$ cat config.mk
export PLATFORM = ihp-sg13g2
export DESIGN_NAME = draw_arbiter
export DESIGN_NICKNAME = d
export VERILOG_FILES = /design/src/rtl/draw_pkg.sv /design/src/rtl/draw_arbiter_rr_pick.sv /design/src/rtl/draw_arbiter.sv
export SDC_FILE = /design/constraint.sdc
export NUM_CORES = 1
export LEC_CHECK = 0
export BUFFER_PORTS_ARGS = -buffer_cell sg13g2_buf_2
export CORE_ASPECT_RATIO = 2
export CORE_UTILIZATION = 30
export CTS_BUF_LIST = sg13g2_buf_4 sg13g2_buf_8
export DETAILED_ROUTE_END_ITERATION = 6
export SYNTH_ARGS = -nofsm -noshare
export SYNTH_HDL_FRONTEND = slang
export SYNTH_SLANG_ARGS = --single-unit
$ cat constraint.sdc
create_clock -name clk -period 1.6 [get_ports clk]
set_clock_uncertainty 0.15 [all_clocks]
set_input_delay 0.08 -clock clk [delete_from_list [all_inputs] [get_ports clk]]
set_output_delay 0.08 -clock clk [all_outputs]
set_load 0.005 [all_outputs]
$ cat src/rtl/draw_pkg.sv
// ============================================================================
// Module   : draw_pkg
// Summary  : Shared encodings and defaults for the framebuffer write-port arbiter.
// Revision : 1.0
// ============================================================================
`default_nettype none

package draw_pkg;

    localparam logic [1:0] c_st_idle    = 2'd0;
    localparam logic [1:0] c_st_grant   = 2'd1;
    localparam logic [1:0] c_st_busy    = 2'd2;
    localparam logic [1:0] c_st_release = 2'd3;

    localparam int c_xw_default = 10;
    localparam int c_cw_default = 3;

    localparam int c_req_pic    = 0;
    localparam int c_req_ball   = 1;
    localparam int c_req_paddle = 2;
    localparam int c_req_brick  = 3;

endpackage

`default_nettype wire

$ cat src/rtl/draw_arbiter_rr_pick.sv
// ============================================================================
// Module   : rr_pick
// Summary  : Combinational round-robin search for the first set request,
//            starting one past the pointer and wrapping at NREQ-1.
// Revision : 1.0
// ============================================================================
`default_nettype none

module rr_pick #(
    parameter int NREQ = 4,
    parameter int PW   = 2
) (
    input  logic [NREQ-1:0] i_req,
    input  logic [PW-1:0]   i_ptr,
    output logic [PW-1:0]   o_winner,
    output logic            o_valid
);

    logic [PW-1:0] w_idx;

    always_comb begin
        o_winner = '0;
        o_valid  = 1'b0;
        w_idx    = i_ptr;
        for (int k = 0; k < NREQ; k++) begin
            w_idx = (w_idx == PW'(NREQ - 1)) ? '0 : w_idx + 1'b1;
            if (!o_valid && i_req[w_idx]) begin
                o_winner = w_idx;
                o_valid  = 1'b1;
            end
        end
    end

endmodule

`default_nettype wire

$ cat src/rtl/draw_arbiter.sv
// ============================================================================
// Module   : draw_arbiter
// Summary  : Hands the single VGA framebuffer write port to one draw engine at
//            a time, round-robin, starting each grant on a frame tick.
//            Optional macro DRAW_ALIGN_EN delays requester 0's x/y/plot.
// Revision : 1.0
// ============================================================================
`default_nettype none

module draw_arbiter
    import draw_pkg::*;
#(
    parameter int NREQ      = 4,
    parameter int XW        = c_xw_default,
    parameter int CW        = c_cw_default,
    parameter int ALIGN_LAT = 2
) (
    input  logic               clk,
    input  logic               reset,
    input  logic               frame,
    input  logic [NREQ-1:0]    req,
    input  logic [NREQ-1:0]    busy,
    input  logic [NREQ*XW-1:0] x_in,
    input  logic [NREQ*XW-1:0] y_in,
    input  logic [NREQ*CW-1:0] colour_in,
    output logic [NREQ-1:0]    go,
    output logic [NREQ-1:0]    gnt,
    output logic [XW-1:0]      vga_x,
    output logic [XW-1:0]      vga_y,
    output logic [CW-1:0]      vga_colour,
    output logic               vga_plot
);

    localparam int c_pw    = (NREQ > 1) ? $clog2(NREQ) : 1;
    localparam int c_cnt_w = $clog2(ALIGN_LAT + 2);
`ifdef DRAW_ALIGN_EN
    localparam logic [c_cnt_w-1:0] c_rel_last = c_cnt_w'(ALIGN_LAT);
`else
    localparam logic [c_cnt_w-1:0] c_rel_last = '0;
`endif

    logic [1:0]         r_state;
    logic [1:0]         w_state_nxt;
    logic [c_pw-1:0]    r_ptr;
    logic [c_pw-1:0]    r_win;
    logic [NREQ-1:0]    r_gnt;
    logic               r_seen_busy;
    logic [c_cnt_w-1:0] r_rel_cnt;
    logic               w_capture;

    logic [c_pw-1:0]    w_pick_win;
    logic               w_pick_valid;
    logic [NREQ-1:0]    w_pick_onehot;

    logic [XW-1:0]      w_x_arr [NREQ];
    logic [XW-1:0]      w_y_arr [NREQ];
    logic [CW-1:0]      w_c_arr [NREQ];

    logic [XW-1:0]      w_nxt_x;
    logic [XW-1:0]      w_nxt_y;
    logic               w_nxt_plot;
    logic               w_load_xy;
    logic               w_load_col;

    logic [XW-1:0]      r_vga_x;
    logic [XW-1:0]      r_vga_y;
    logic [CW-1:0]      r_vga_colour;
    logic               r_vga_plot;

    generate
        for (genvar gi = 0; gi < NREQ; gi++) begin : g_unpack
            assign w_x_arr[gi] = x_in[gi*XW +: XW];
            assign w_y_arr[gi] = y_in[gi*XW +: XW];
            assign w_c_arr[gi] = colour_in[gi*CW +: CW];
        end
    endgenerate

    rr_pick #(
        .NREQ (NREQ),
        .PW   (c_pw)
    ) u_rr_pick (
        .i_req    (req),
        .i_ptr    (r_ptr),
        .o_winner (w_pick_win),
        .o_valid  (w_pick_valid)
    );

    assign w_pick_onehot = {{(NREQ-1){1'b0}}, 1'b1} << w_pick_win;

    always_ff @(posedge clk) begin
        if (reset) begin
            r_state <= c_st_idle;
        end else begin
            r_state <= w_state_nxt;
        end
    end

    // Busy takes priority over a dropped request in GRANT: the engine has
    // already started drawing.
    always_comb begin
        w_state_nxt = r_state;
        case (r_state)
            c_st_idle: begin
                if (frame && w_pick_valid) w_state_nxt = c_st_grant;
            end
            c_st_grant: begin
                if (busy[r_win])      w_state_nxt = c_st_busy;
                else if (!req[r_win]) w_state_nxt = c_st_idle;
            end
            c_st_busy: begin
                if (r_seen_busy && !busy[r_win]) w_state_nxt = c_st_release;
            end
            c_st_release: begin
                if (r_rel_cnt == c_rel_last) w_state_nxt = c_st_idle;
            end
            default: w_state_nxt = c_st_idle;
        endcase
    end

    always_comb begin
        go        = (r_state == c_st_grant) ? r_gnt : '0;
        w_capture = (r_state == c_st_grant) || (r_state == c_st_busy);
    end

    always_ff @(posedge clk) begin
        if (reset) begin
            r_ptr       <= c_pw'(NREQ - 1);
            r_win       <= '0;
            r_gnt       <= '0;
            r_seen_busy <= 1'b0;
            r_rel_cnt   <= '0;
        end else begin
            case (r_state)
                c_st_idle: begin
                    if (w_state_nxt == c_st_grant) begin
                        r_win       <= w_pick_win;
                        r_gnt       <= w_pick_onehot;
                        r_seen_busy <= 1'b0;
                    end
                end
                c_st_grant: begin
                    if (w_state_nxt == c_st_busy)      r_seen_busy <= 1'b1;
                    else if (w_state_nxt == c_st_idle) r_gnt       <= '0;
                end
                c_st_busy: begin
                    if (w_state_nxt == c_st_release) begin
                        r_ptr     <= r_win;
                        r_gnt     <= '0;
                        r_rel_cnt <= '0;
                    end
                end
                c_st_release: r_rel_cnt <= r_rel_cnt + 1'b1;
                default: ;
            endcase
        end
    end

`ifdef DRAW_ALIGN_EN
    logic [ALIGN_LAT-1:0][XW-1:0] r_pipe_x;
    logic [ALIGN_LAT-1:0][XW-1:0] r_pipe_y;
    logic [ALIGN_LAT-1:0]         r_pipe_plot;
    logic                         w_pic_win;

    assign w_pic_win = (r_win == c_pw'(c_req_pic));

    always_ff @(posedge clk) begin
        if (reset) begin
            r_pipe_x    <= '0;
            r_pipe_y    <= '0;
            r_pipe_plot <= '0;
        end else begin
            r_pipe_x[0]    <= w_x_arr[c_req_pic];
            r_pipe_y[0]    <= w_y_arr[c_req_pic];
            r_pipe_plot[0] <= w_capture && w_pic_win && busy[c_req_pic];
            for (int i = 1; i < ALIGN_LAT; i++) begin
                r_pipe_x[i]    <= r_pipe_x[i-1];
                r_pipe_y[i]    <= r_pipe_y[i-1];
                r_pipe_plot[i] <= r_pipe_plot[i-1];
            end
        end
    end
`endif

    // The blitter's pipeline keeps feeding the output through RELEASE so it
    // drains before the port is handed on.
    always_comb begin
        w_load_xy  = w_capture;
        w_load_col = w_capture;
        w_nxt_x    = w_x_arr[r_win];
        w_nxt_y    = w_y_arr[r_win];
        w_nxt_plot = w_capture && busy[r_win];
`ifdef DRAW_ALIGN_EN
        if (w_pic_win && (r_state != c_st_idle)) begin
            w_load_xy  = 1'b1;
            w_nxt_x    = r_pipe_x[ALIGN_LAT-1];
            w_nxt_y    = r_pipe_y[ALIGN_LAT-1];
            w_nxt_plot = r_pipe_plot[ALIGN_LAT-1];
        end
`endif
    end

    always_ff @(posedge clk) begin
        if (reset) begin
            r_vga_x      <= '0;
            r_vga_y      <= '0;
            r_vga_colour <= '0;
            r_vga_plot   <= 1'b0;
        end else begin
            r_vga_plot <= w_nxt_plot;
            if (w_load_xy) begin
                r_vga_x <= w_nxt_x;
                r_vga_y <= w_nxt_y;
            end
            if (w_load_col) r_vga_colour <= w_c_arr[r_win];
        end
    end

    assign gnt        = r_gnt;
    assign vga_x      = r_vga_x;
    assign vga_y      = r_vga_y;
    assign vga_colour = r_vga_colour;
    assign vga_plot   = r_vga_plot;

endmodule

`default_nettype wire

# ---- Word level (Yosys, flattened, before mapping)
# Index checks and enable logic that the tools add are counted.
dict set report word_totals {
  regBits 37
  output_inout_bits 32
  word_cells 110
}
dict set report op_classes {
  n_addsub 5
  magnitude_cmp 6
  n_eq_ne 15
  shifts 1
  mux 50
  bitwise_logic 1
  n_reduce_logical 22
}
# cell n
set op_table {}
lappend op_table {{binary-select mux 10 bit (select 2 bit)} 2}
lappend op_table {{two-way mux 10 bit} 4}
lappend op_table {{two-way mux 2 bit} 14}
lappend op_table {{two-way mux 4 bit} 5}
lappend op_table {{equality test 2 bit, second input constant} 8}
lappend op_table {{< comparator 2 x 3 -> 1 bit, second input constant} 5}
lappend op_table {{binary-select mux 1 bit (select 2 bit)} 6}
lappend op_table {{two-way mux 1 bit} 12}
lappend op_table {{one-hot mux 4 bit (3 select lines)} 1}
lappend op_table {{adder 2 x 1 -> 2 bit, second input constant} 5}
lappend op_table {{one-hot mux 2 bit (4 select lines)} 1}
lappend op_table {{binary-select mux 3 bit (select 2 bit)} 1}
lappend op_table {{logical AND 1 bit} 6}
lappend op_table {{zero test 2 bit} 3}
lappend op_table {{two-way mux 3 bit} 2}
lappend op_table {{inequality test 2 x 1 -> 1 bit, second input constant} 3}
lappend op_table {{AND reduction 2 bit} 3}
lappend op_table {{AND reduction 5 bit} 1}
lappend op_table {{equality test 2 x 1 -> 1 bit, second input constant} 2}
lappend op_table {{zero test 1 bit} 4}
lappend op_table {{inequality test 2 bit, second input constant} 2}
lappend op_table {{one-hot mux 2 bit (2 select lines)} 1}
lappend op_table {{nonzero test 2 bit} 2}
lappend op_table {{left shift 1 x 2 -> 4 bit, first input constant} 1}
lappend op_table {{6 further kinds} 6}

# ---- Logic depth before layout (Yosys ltp)
# Gate-level depths: netlist (run 1).
dict set report depth {
  depth_word 21
  mapped_depth 6
  ltp_nobuf 5
}

# ---- Modules after synthesis
# Synthesis (run 1) repeated with hierarchy kept, for this count alone.
dict set report unflattened {
  hier_cells 238
  area_unflattened_um2 4479.6
}
# module n_inst cells_per_inst area_each_um2 seq_area_each_um2
set by_module_without_submodules {}
lappend by_module_without_submodules {draw_arbiter 1 223 4330.9 1812.6}
lappend by_module_without_submodules {rr_pick 1 15 148.7 0.0}

# ---- Worst setup path after synthesis (run 1)
# OpenSTA, ideal clock, no wires.
dict set report synth_timing {
  path_kind {reg2reg}
  start {register r_win[0]}
  end {register r_ptr[1]}
  setup_ns 0.119
  t_arrival_ns 0.936
  required_ns 1.331
  setup_slack_ns 0.395
  stages_incl_launch_ff 6
  path_buffers 1
  path_cell_list {dfrbpq_1 > buf_16 > mux4_1 > nor2_1 > mux2_1 > or2_1}
}
dict set report synth_via {
  elab_chain_cells 8
  elab_cells_between_ends 12
}
# item line
set synth_lines {}
lappend synth_lines {{start: declaration} draw_arbiter.sv:45} ;# logic [c_pw-1:0] r_win;
lappend synth_lines {{start signal: assignment} draw_arbiter.sv:136} ;# r_win <= w_pick_win;
lappend synth_lines {{binary-select mux 1 bit (select 2 bit)} {draw_arbiter.sv:107, draw_arbiter.sv:111}}
lappend synth_lines {{two-way mux 1 bit (not written as such)} {draw_arbiter.sv:107, draw_arbiter.sv:111}}
lappend synth_lines {{zero test 1 bit} draw_arbiter.sv:111} ;# if (r_seen_busy && !busy[r_win]) w_state_nxt = c_st_release;
lappend synth_lines {{logical AND 1 bit} draw_arbiter.sv:111}
lappend synth_lines {{two-way mux 2 bit} draw_arbiter.sv:111}
lappend synth_lines {{one-hot mux 2 bit (4 select lines) *} draw_arbiter.sv:102} ;# case (r_state)
lappend synth_lines {{equality test 2 bit *} draw_arbiter.sv:146} ;# if (w_state_nxt == c_st_release) begin
lappend synth_lines {{AND reduction 2 bit (no source line) *} n/a}
lappend synth_lines {{end signal: assignment} draw_arbiter.sv:127} ;# r_ptr <= c_pw'(NREQ - 1);
lappend synth_lines {{end signal: assignment} draw_arbiter.sv:147} ;# r_ptr <= r_win;
lappend synth_lines {{end: declaration} draw_arbiter.sv:44} ;# logic [c_pw-1:0] r_ptr;
# Mark *: on every way between the ends. The rest lies on a longest branch, timed or not. The select of a mux whose other input is x is not followed.
# A chain may end at the register's enable or synchronous reset.

# ---- Worst setup path in the final report (run 1)
dict set report layout_timing {
  start {register r_state[0]}
  end {register r_vga_colour[2], in the netlist vga_colour[2]}
}
dict set report layout_via {
  elab_chain_cells 2
  elab_cells_between_ends 3
}
# item line
set layout_lines {}
lappend layout_lines {{start: declaration} draw_arbiter.sv:42} ;# logic [1:0] r_state;
lappend layout_lines {{start signal: assignment} draw_arbiter.sv:92} ;# r_state <= c_st_idle;
lappend layout_lines {{start signal: assignment} draw_arbiter.sv:94} ;# r_state <= w_state_nxt;
lappend layout_lines {{equality test 2 x 1 -> 1 bit / equality test 2 bit (equally long branches)} draw_arbiter.sv:122} ;# w_capture = (r_state == c_st_grant) || (r_state == c_st_busy);
lappend layout_lines {{logical OR 1 bit *} draw_arbiter.sv:122}
lappend layout_lines {{end signal: assignment} draw_arbiter.sv:214} ;# if (w_load_col) r_vga_colour <= w_c_arr[r_win];
lappend layout_lines {{end: declaration} draw_arbiter.sv:67} ;# logic [CW-1:0] r_vga_colour;
# Mark *: on every way between the ends. The rest lies on a longest branch, timed or not.

==> metrics, run 1 <==
total of max-cap violations 0; DRC violations left 0; status complete, no violations; Post-DP HPWL 10.0 mm; final setup violation count 0; Yosys cell types 26; Hold-fix buffers, CTS 0; final hold vios 0; first-pass GRT wire length 17.6 mm; number of port buffers 134; Max FO, Critical Path 8; Die Y 204 µm; DR pass1 iterations 4; Critical Path, Cell by Cell nor2b_2 > or2_1 > buf_1 > nand2_1 > a21oi_1; Metal3 WL post-DR 4.40 mm; leakage power figure 526 nW; CTS clk-pin slew, worst paths 30 ps; most frequent cells after synthesis nand2_1 (56), dfrbpq_1 (37), a21oi_1 (30); min Tclk post-route 1400 ps; share of the synthesized area in the top cell type 42.3%; total CTS buffers 9; Placed Area 5790 µm²; final instance area 6010 µm²; post-route ant nets 0; Worst-Margin Slew 342 ps; Die Area 24400 µm²; vias 2267; CTS tree built; clk sinks 37; Clk Latency, worst-skew pair 170 ps; area growth from synthesis to layout 40.4%; Nets 522; Initial Utilization 30.7%; PnR worst setup slack 201 ps; worst hold path type in -> reg; postcts setup bufs 0; Avg Synthesized Cell Area 18.7 µm²; Highest Clock Rate 715 MHz; critical path data arrival time 1290 ps; cell count after synthesis 229; clock buffer depth 2; critical path class reg -> reg; max incr delay on CP 240 ps; register area share after synthesis 42.3%; cell taking the most area after synthesis dfrbpq_1; Placement Rows 44; Metal4 wire length 131 µm; Ports 135; tap cell count 0; clock network power share 26.9%; Via density 5.40; count leader, synth nand2_1; final worst-path cycle share 87.4%; Yosys reg bits 37; top_reg_cell synth dfrbpq_1; Detailed Route WL 11.6 mm; Slowest-stage cell, CP dfrbpq_1; Max VDD drop 3.67 mV; element type at the critical path end register; Sequential Power Share 54.1%; WL/cell 27.7 µm; GRT Total Usage 6.80%; H-Tree Level Count 3; grt ovf 0; RePlAce Congestion 0.600; wire length on Metal2 7.10 mm; Ant. Diodes 0; NetSw 493 µW; RSZ-0062 raised after global routing no; DP Worst Slack 218 ps; Die X 119 µm; CTS root buf buf_8; largest cells by area after synthesis dfrbpq_1 (42%), mux4_1 (22%), nand2_1 (9.5%); Switching Share 19.6%; Syn Std Cell Area 4280 µm²; vias in the first global route 2406; core area 14000 µm²; Total Neg Setup Slack 0 ps; share of cells above drive strength 1 35.7%; Synth Warn # 1; Worst slew margin 86.4%; pin count of the biggest net entering global routing 9; Starting DRT DRC Count 137; Pint 2.03 mW; CTS resizes 0; hold_ws 49.7 ps; Worst Setup Start Kind register; Worst EP required 1490 ps; max-fanout violation count 0; PwrDens 419 nW/µm²; Comb power frac 19.0%; initial antenna violation count 0; Final Slew Violations 0
## layout by cell type (no fill, tap or decap), types with 2 or more instances in the layout
| cell | instances |
|---|---|
| or2_1 | 4 |
| mux4_1 | 25 |
| dfrbpq_1 | 37 |
| a21oi_1 | 30 |
| tiehi | 37 |
| inv_1 | 9 |
| nand2_1 | 56 |
| and3_1 | 2 |
| nor2b_1 | 9 |
| a22oi_1 | 2 |
| buf_2 | 139 |
| nor4_1 | 2 |
| mux2_1 | 9 |
| buf_8 | 9 |
| nor2_1 | 8 |
| buf_1 | 19 |
| and2_1 | 5 |
| a221oi_1 | 2 |
| nand2b_1 | 2 |
| o21ai_1 | 8 |
## per-stage QoR
stage / instances / total power, mW / util [%]
floorplan: 265 / 1.66 / -
global placement: 408 / 1.85 / 41.4
detailed placement: 408 / 1.86 / 41.4
CTS: 420 / 2.54 / 43.1
global route: 420 / 2.63 / 43.1
finish: 420 / 2.52 / 43.1
## path summary, 6_finish.rpt
| kind | startpoint | endpoint | slack [ps] | cells past startpoint |
|---|---|---|---|---|
| worst max-delay path | r_state[0] | vga_colour[2] | 200 | 5 |
| worst min-delay path | reset | vga_x[4] | 50 | 3 |
| worst max register to register | r_state[0] | vga_colour[2] | 200 | 5 |
| worst min register to register | vga_x[2] | vga_x[2] | 140 | 2 |
## sequential cells by signal, summed over array words and instances (netlist names)
register and count:
r_state 2, vga_plot 1, vga_x 10, vga_colour 3
vga_y 10, r_win 2, r_ptr 2, gnt 4
r_rel_cnt 2, r_seen_busy 1
## worst max-delay path, delay by kind of cell, from the launching register on
kind / cells / cell delay (ps)
and+or+nand+nor: 3 / 570
DFF: 1 / 240
buffers and inverters: 1 / 220
AOI/OAI and AO/OA: 1 / 90
## power groups by stage
stage	Combinational, mW	Clock, mW	Sequential, mW
after floorplan	0.289	0	1.37
after global placement	0.473	0	1.37
after detailed placement	0.481	0	1.37
after CTS	0.483	0.693	1.36
after global routing	0.526	0.732	1.37
final	0.479	0.678	1.36
## final cells by class
| type | count | area (µm²) |
|---|---|---|
| Fill cell | 890 | 7960 |
| Clock buffer | 9 | 212 |
| Multi-Input combinational cell | 170 | 2270 |
| Inverter | 6 | 32.7 |
| Clock inverter | 3 | 16.3 |
| Timing Repair Buffer | 158 | 1400 |
| Sequential cell | 37 | 1810 |
| Tie cell | 37 | 269 |
## routing by layer
| layer | track usage, % | up-vias | share of wire [%] |
|---|---|---|---|
| Metal3 | 8.76 | 32 | 38 |
| Metal5 | 0 | - | 0 |
| Metal4 | 0 | 0 | 1.1 |
| Metal1 | - | 1219 | - |
| Metal2 | 19.6 | 1016 | 61 |
## logic make-up after synthesis
family | share of synthesized area, %
buf+inv | 4.45
flops | 42.3
compound gates | 9.53
other cells | 0.169
simple gates | 17.5
mux | 26.0
Power figures use the tool's default switching activity.
==> run 2: changes to the inputs <==
Settings changed: CORE_ASPECT_RATIO 2 to default.
==> metrics, run 2 (synthesized netlist as in run 1, its figures left out) <==
Detailed Route WL 11.1 mm; commonest non-fill, non-tap cell in the layout buf_2; Die X 154 µm; min Tclk post-route 1380 ps; tap cell count 0; GRT Total Usage 6.32%; Post-DP HPWL 9.43 mm; RSZ-0062 raised after global routing no; Worst slew margin 86.7%; Max VDD drop 3.56 mV; Worst Setup Start Kind register; critical path class reg -> reg; r2r setup slk 220 ps; Worst EP required 1540 ps; RePlAce Congestion 0.593; R2R Path Start r_state[0]; Placed Area 5760 µm²; Initial Utilization 30.7%; DRC violations left 0; final hold vios 0; most frequent cells in the layout buf_2 (139), nand2_1 (56), dfrbpq_1 (37), tiehi (37), a21oi_1 (30); clk sinks 37; total of max-cap violations 0; CTS root buf buf_4; vias 2243; status complete, no violations; DR pass1 iterations 4; Ant. Diodes 0; Ports 135; final instance area 5930 µm²; number of port buffers 134; pin count of the biggest net entering global routing 9; vias in the first global route 2424; PwrDens 379 nW/µm²; core area 13900 µm²; Nets 520; CTS resizes 0; Total Neg Setup Slack 0 ps; CTS tree built; Max FO, Critical Path 8; Highest Clock Rate 725 MHz; Placement Rows 31; WL/cell 26.5 µm; area growth from synthesis to layout 38.4%; initial antenna violation count 0; Worst-Margin Slew 334 ps; Final Power 2.25 mW; worst hold stages 5; Critical R2R Capture vga_y[0]; first-pass GRT wire length 16.6 mm; Die Y 154 µm; max-fanout violation count 0; clock buffer depth 2; Starting DRT DRC Count 89; post-route ant nets 0; hold_sp frame; Via density 5.37; total CTS buffers 9; final setup violation count 0; CTS clk-pin slew, worst paths 40 ps; grt ovf 0; share of cells above drive strength 1 35.9%; worst hold path type in -> reg; critical path data arrival time 1320 ps; Clk Latency, worst-skew pair 220 ps; H-Tree Level Count 3; element type at the critical path end register; FF-to-FF path depth 5; WHS Endpoint r_state[0]; final worst-path cycle share 86.2%; Final Slew Violations 0; Die Area 23900 µm²; leakage power figure 527 nW
-- run 2: layout make-up --
| cell class | instances | area, µm² |
|---|---|---|
| inverters | 6 | 32.7 |
| clock buffers | 9 | 131 |
| clock inverters | 3 | 16.3 |
| multi-input cells | 170 | 2270 |
| tie cells | 37 | 269 |
| fillers | 885 | 8020 |
| flip-flops and latches | 37 | 1810 |
| repair buffers | 156 | 1390 |
-- run 2: metrics by stage --
step	instances	hold slack [ps]	setup WS [ps]	util (%)
after floorplan	265	85.1	395	-
after global placement	405	131	263	41.3
after detailed placement	405	139	214	41.3
after CTS	418	16.5	193	42.5
after global routing	418	40.0	56.8	42.5
final	418	25.1	222	42.5
-- run 2: how the worst max path moves through the flow --
stage / start / endpoint / cells past startpoint / slack, ps
after CTS: r_state[0] / vga_y[0] / 5 / 190
after floorplan: r_win[0] / r_ptr[1] / 5 / 390
after global routing: r_state[0] / vga_y[0] / 5 / 60
after global placement: r_state[0] / vga_y[0] / 5 / 260
final: r_state[0] / vga_y[0] / 5 / 220
after detailed placement: r_state[0] / vga_y[0] / 5 / 210
-- run 2: critical path: stages (launching register included) --
cell      delay, ps
dfrbpq_1        240
nor2b_2         150
nor2_1          270
buf_1           250
nand2_1          90
a21oi_1          90
-- run 2: routing by layer --
layer	global-route usage, %	vias up	routed length [µm]
Metal4	0	0	212
Metal3	9.73	38	4810
Metal2	16.3	988	6060
Metal1	-	1217	-
Metal5	0	-	0
-- run 2: report_power, final --
| part | internal (mW) | switching [mW] |
|---|---|---|
| clock | 0.211 | 0.209 |
| combinational | 0.270 | 0.195 |
| sequential | 1.33 | 0.0284 |
-- run 2: repair_timing --
action,4_1_cts,5_1_grt
setup buffers,0,0
hold endpoints to repair,5,0
hold buffers,1,0
==> run 3: changes to the inputs <==
Clock period 1.6 ns to 1.7 ns, I/O delays scaled along.
==> metrics, run 3 (synthesized netlist as in run 1, its figures left out) <==
core area 13900 µm²; Layout Cells excl Fill 415; Die Y 154 µm; worst hold path type in -> reg; DRC violations left 0; postcts setup bufs 0; Ant. Diodes 0; post-route ant nets 0; Switching Share 19.0%; Detailed Route WL 10.7 mm; Worst slew margin 86.8%; Critical Path, Cell by Cell buf_1 > buf_2 > mux4_1 > nand2_1 > a21oi_1; number of port buffers 134; RePlAce Congestion 0.592; CTS root buf buf_4; Starting DRT DRC Count 89; total of max-cap violations 0; Slowest-stage cell, CP mux4_1; Worst Setup Start Kind register; Die Area 23900 µm²; CTS tree built; family with the most delay on the worst path buffers and inverters; max-fanout violation count 0; Worst-Margin Slew 330 ps; CTS clk-pin slew, worst paths 40 ps; Sequential Power Share 60.8%; tap cell count 0; WL/cell 25.7 µm; Worst EP required 1650 ps; PnR worst setup slack 289 ps; RSZ-0062 raised after global routing no; Ports 135; Highest Clock Rate 709 MHz; H-Tree Level Count 3; Total Neg Setup Slack 0 ps; crit path buf inv count 2; Hold-fix buffers, CTS 1; final instance area 5900 µm²; clock network power share 18.6%; GRT Total Usage 6.19%; clk sinks 37; element type at the critical path end register; Placement Rows 31; initial antenna violation count 0; Comb power frac 20.5%; share of cells above drive strength 1 35.9%; area growth from synthesis to layout 37.8%; Max VDD drop 4.76 mV; total CTS buffers 9; min Tclk post-route 1410 ps; Via density 5.32; dpl cells 402; leakage power figure 529 nW; grt ovf 0; pin count of the biggest net entering global routing 9; Pint 1.71 mW; Register Area 1810 µm²; Nets 517; Die X 154 µm; final hold vios 0; first-pass GRT wire length 16.4 mm; critical path data arrival time 1360 ps; final worst-path cycle share 83.0%; Initial Utilization 30.7%; max incr delay on CP 270 ps; PwrDens 357 nW/µm²; Max FO, Critical Path 8; NetSw 400 µW; Placed Area 5740 µm²; vias in the first global route 2415; critical path class reg -> reg; DP Worst Slack 291 ps; status complete, no violations; clock buffer depth 2; final setup violation count 0; Multi-input gate area 2270 µm²; Post-DP HPWL 9.16 mm; vias 2207; most frequent cells in the layout buf_2 (138), nand2_1 (56), dfrbpq_1 (37), tiehi (37), a21oi_1 (30); CTS resizes 0; DR pass1 iterations 4; Fillers 887; Clk Latency, worst-skew pair 220 ps; Final Slew Violations 0; commonest non-fill, non-tap cell in the layout buf_2
[run 3: through the flow]
| step | total power, mW | util, % | hold slack (ps) |
|---|---|---|---|
| after global routing | 2.21 | 42.3 | 60.7 |
| after detailed placement | 1.73 | 41.2 | 92.0 |
| after CTS | 2.13 | 42.3 | 61.0 |
| after floorplan | 1.56 | - | 90.1 |
| final | 2.11 | 42.3 | 72.0 |
| after global placement | 1.72 | 41.2 | 91.1 |
[run 3: layout make-up]
| cell class | instances | share of cell area (%) |
|---|---|---|
| Clock buffer | 9 | 2.21 |
| Clock inverter | 3 | 0.277 |
| Inverter | 6 | 0.553 |
| Multi-Input combinational cell | 170 | 38.5 |
| Sequential cell | 37 | 30.7 |
| Tie cell | 37 | 4.55 |
| Timing Repair Buffer | 153 | 23.2 |
[run 3: per-layer routing]
metal / wire (µm) / up-vias / global-route usage [%]
Metal1: - / 1207 / -
Metal2: 5900 / 980 / 16.1
Metal3: 4640 / 20 / 9.48
Metal4: 146 / 0 / 0
Metal5: 0 / - / 0
[run 3: tightest hold or removal path, cell delays in order]
cell     delay (ps)
buf_2            60
mux4_1          170
nand2_1          40
a21oi_1          50
[run 3: power groups by stage]
stage	registers [mW]	clock network (mW)	logic, mW
global route	1.29	0.445	0.476
floorplan	1.29	0	0.272
CTS	1.28	0.407	0.436
detailed placement	1.30	0	0.434
finish	1.28	0.393	0.432
global placement	1.29	0	0.432
[run 3: worst paths after layout]
path | from | end | slack (ps) | cells after the start
setup / recovery | r_win[0] | vga_y[8] | 290 | 5
hold / removal | y_in[5] | vga_y[5] | 70 | 4
setup reg to reg | r_win[0] | vga_y[8] | 290 | 5
hold reg to reg | vga_y[4] | vga_y[4] | 140 | 2
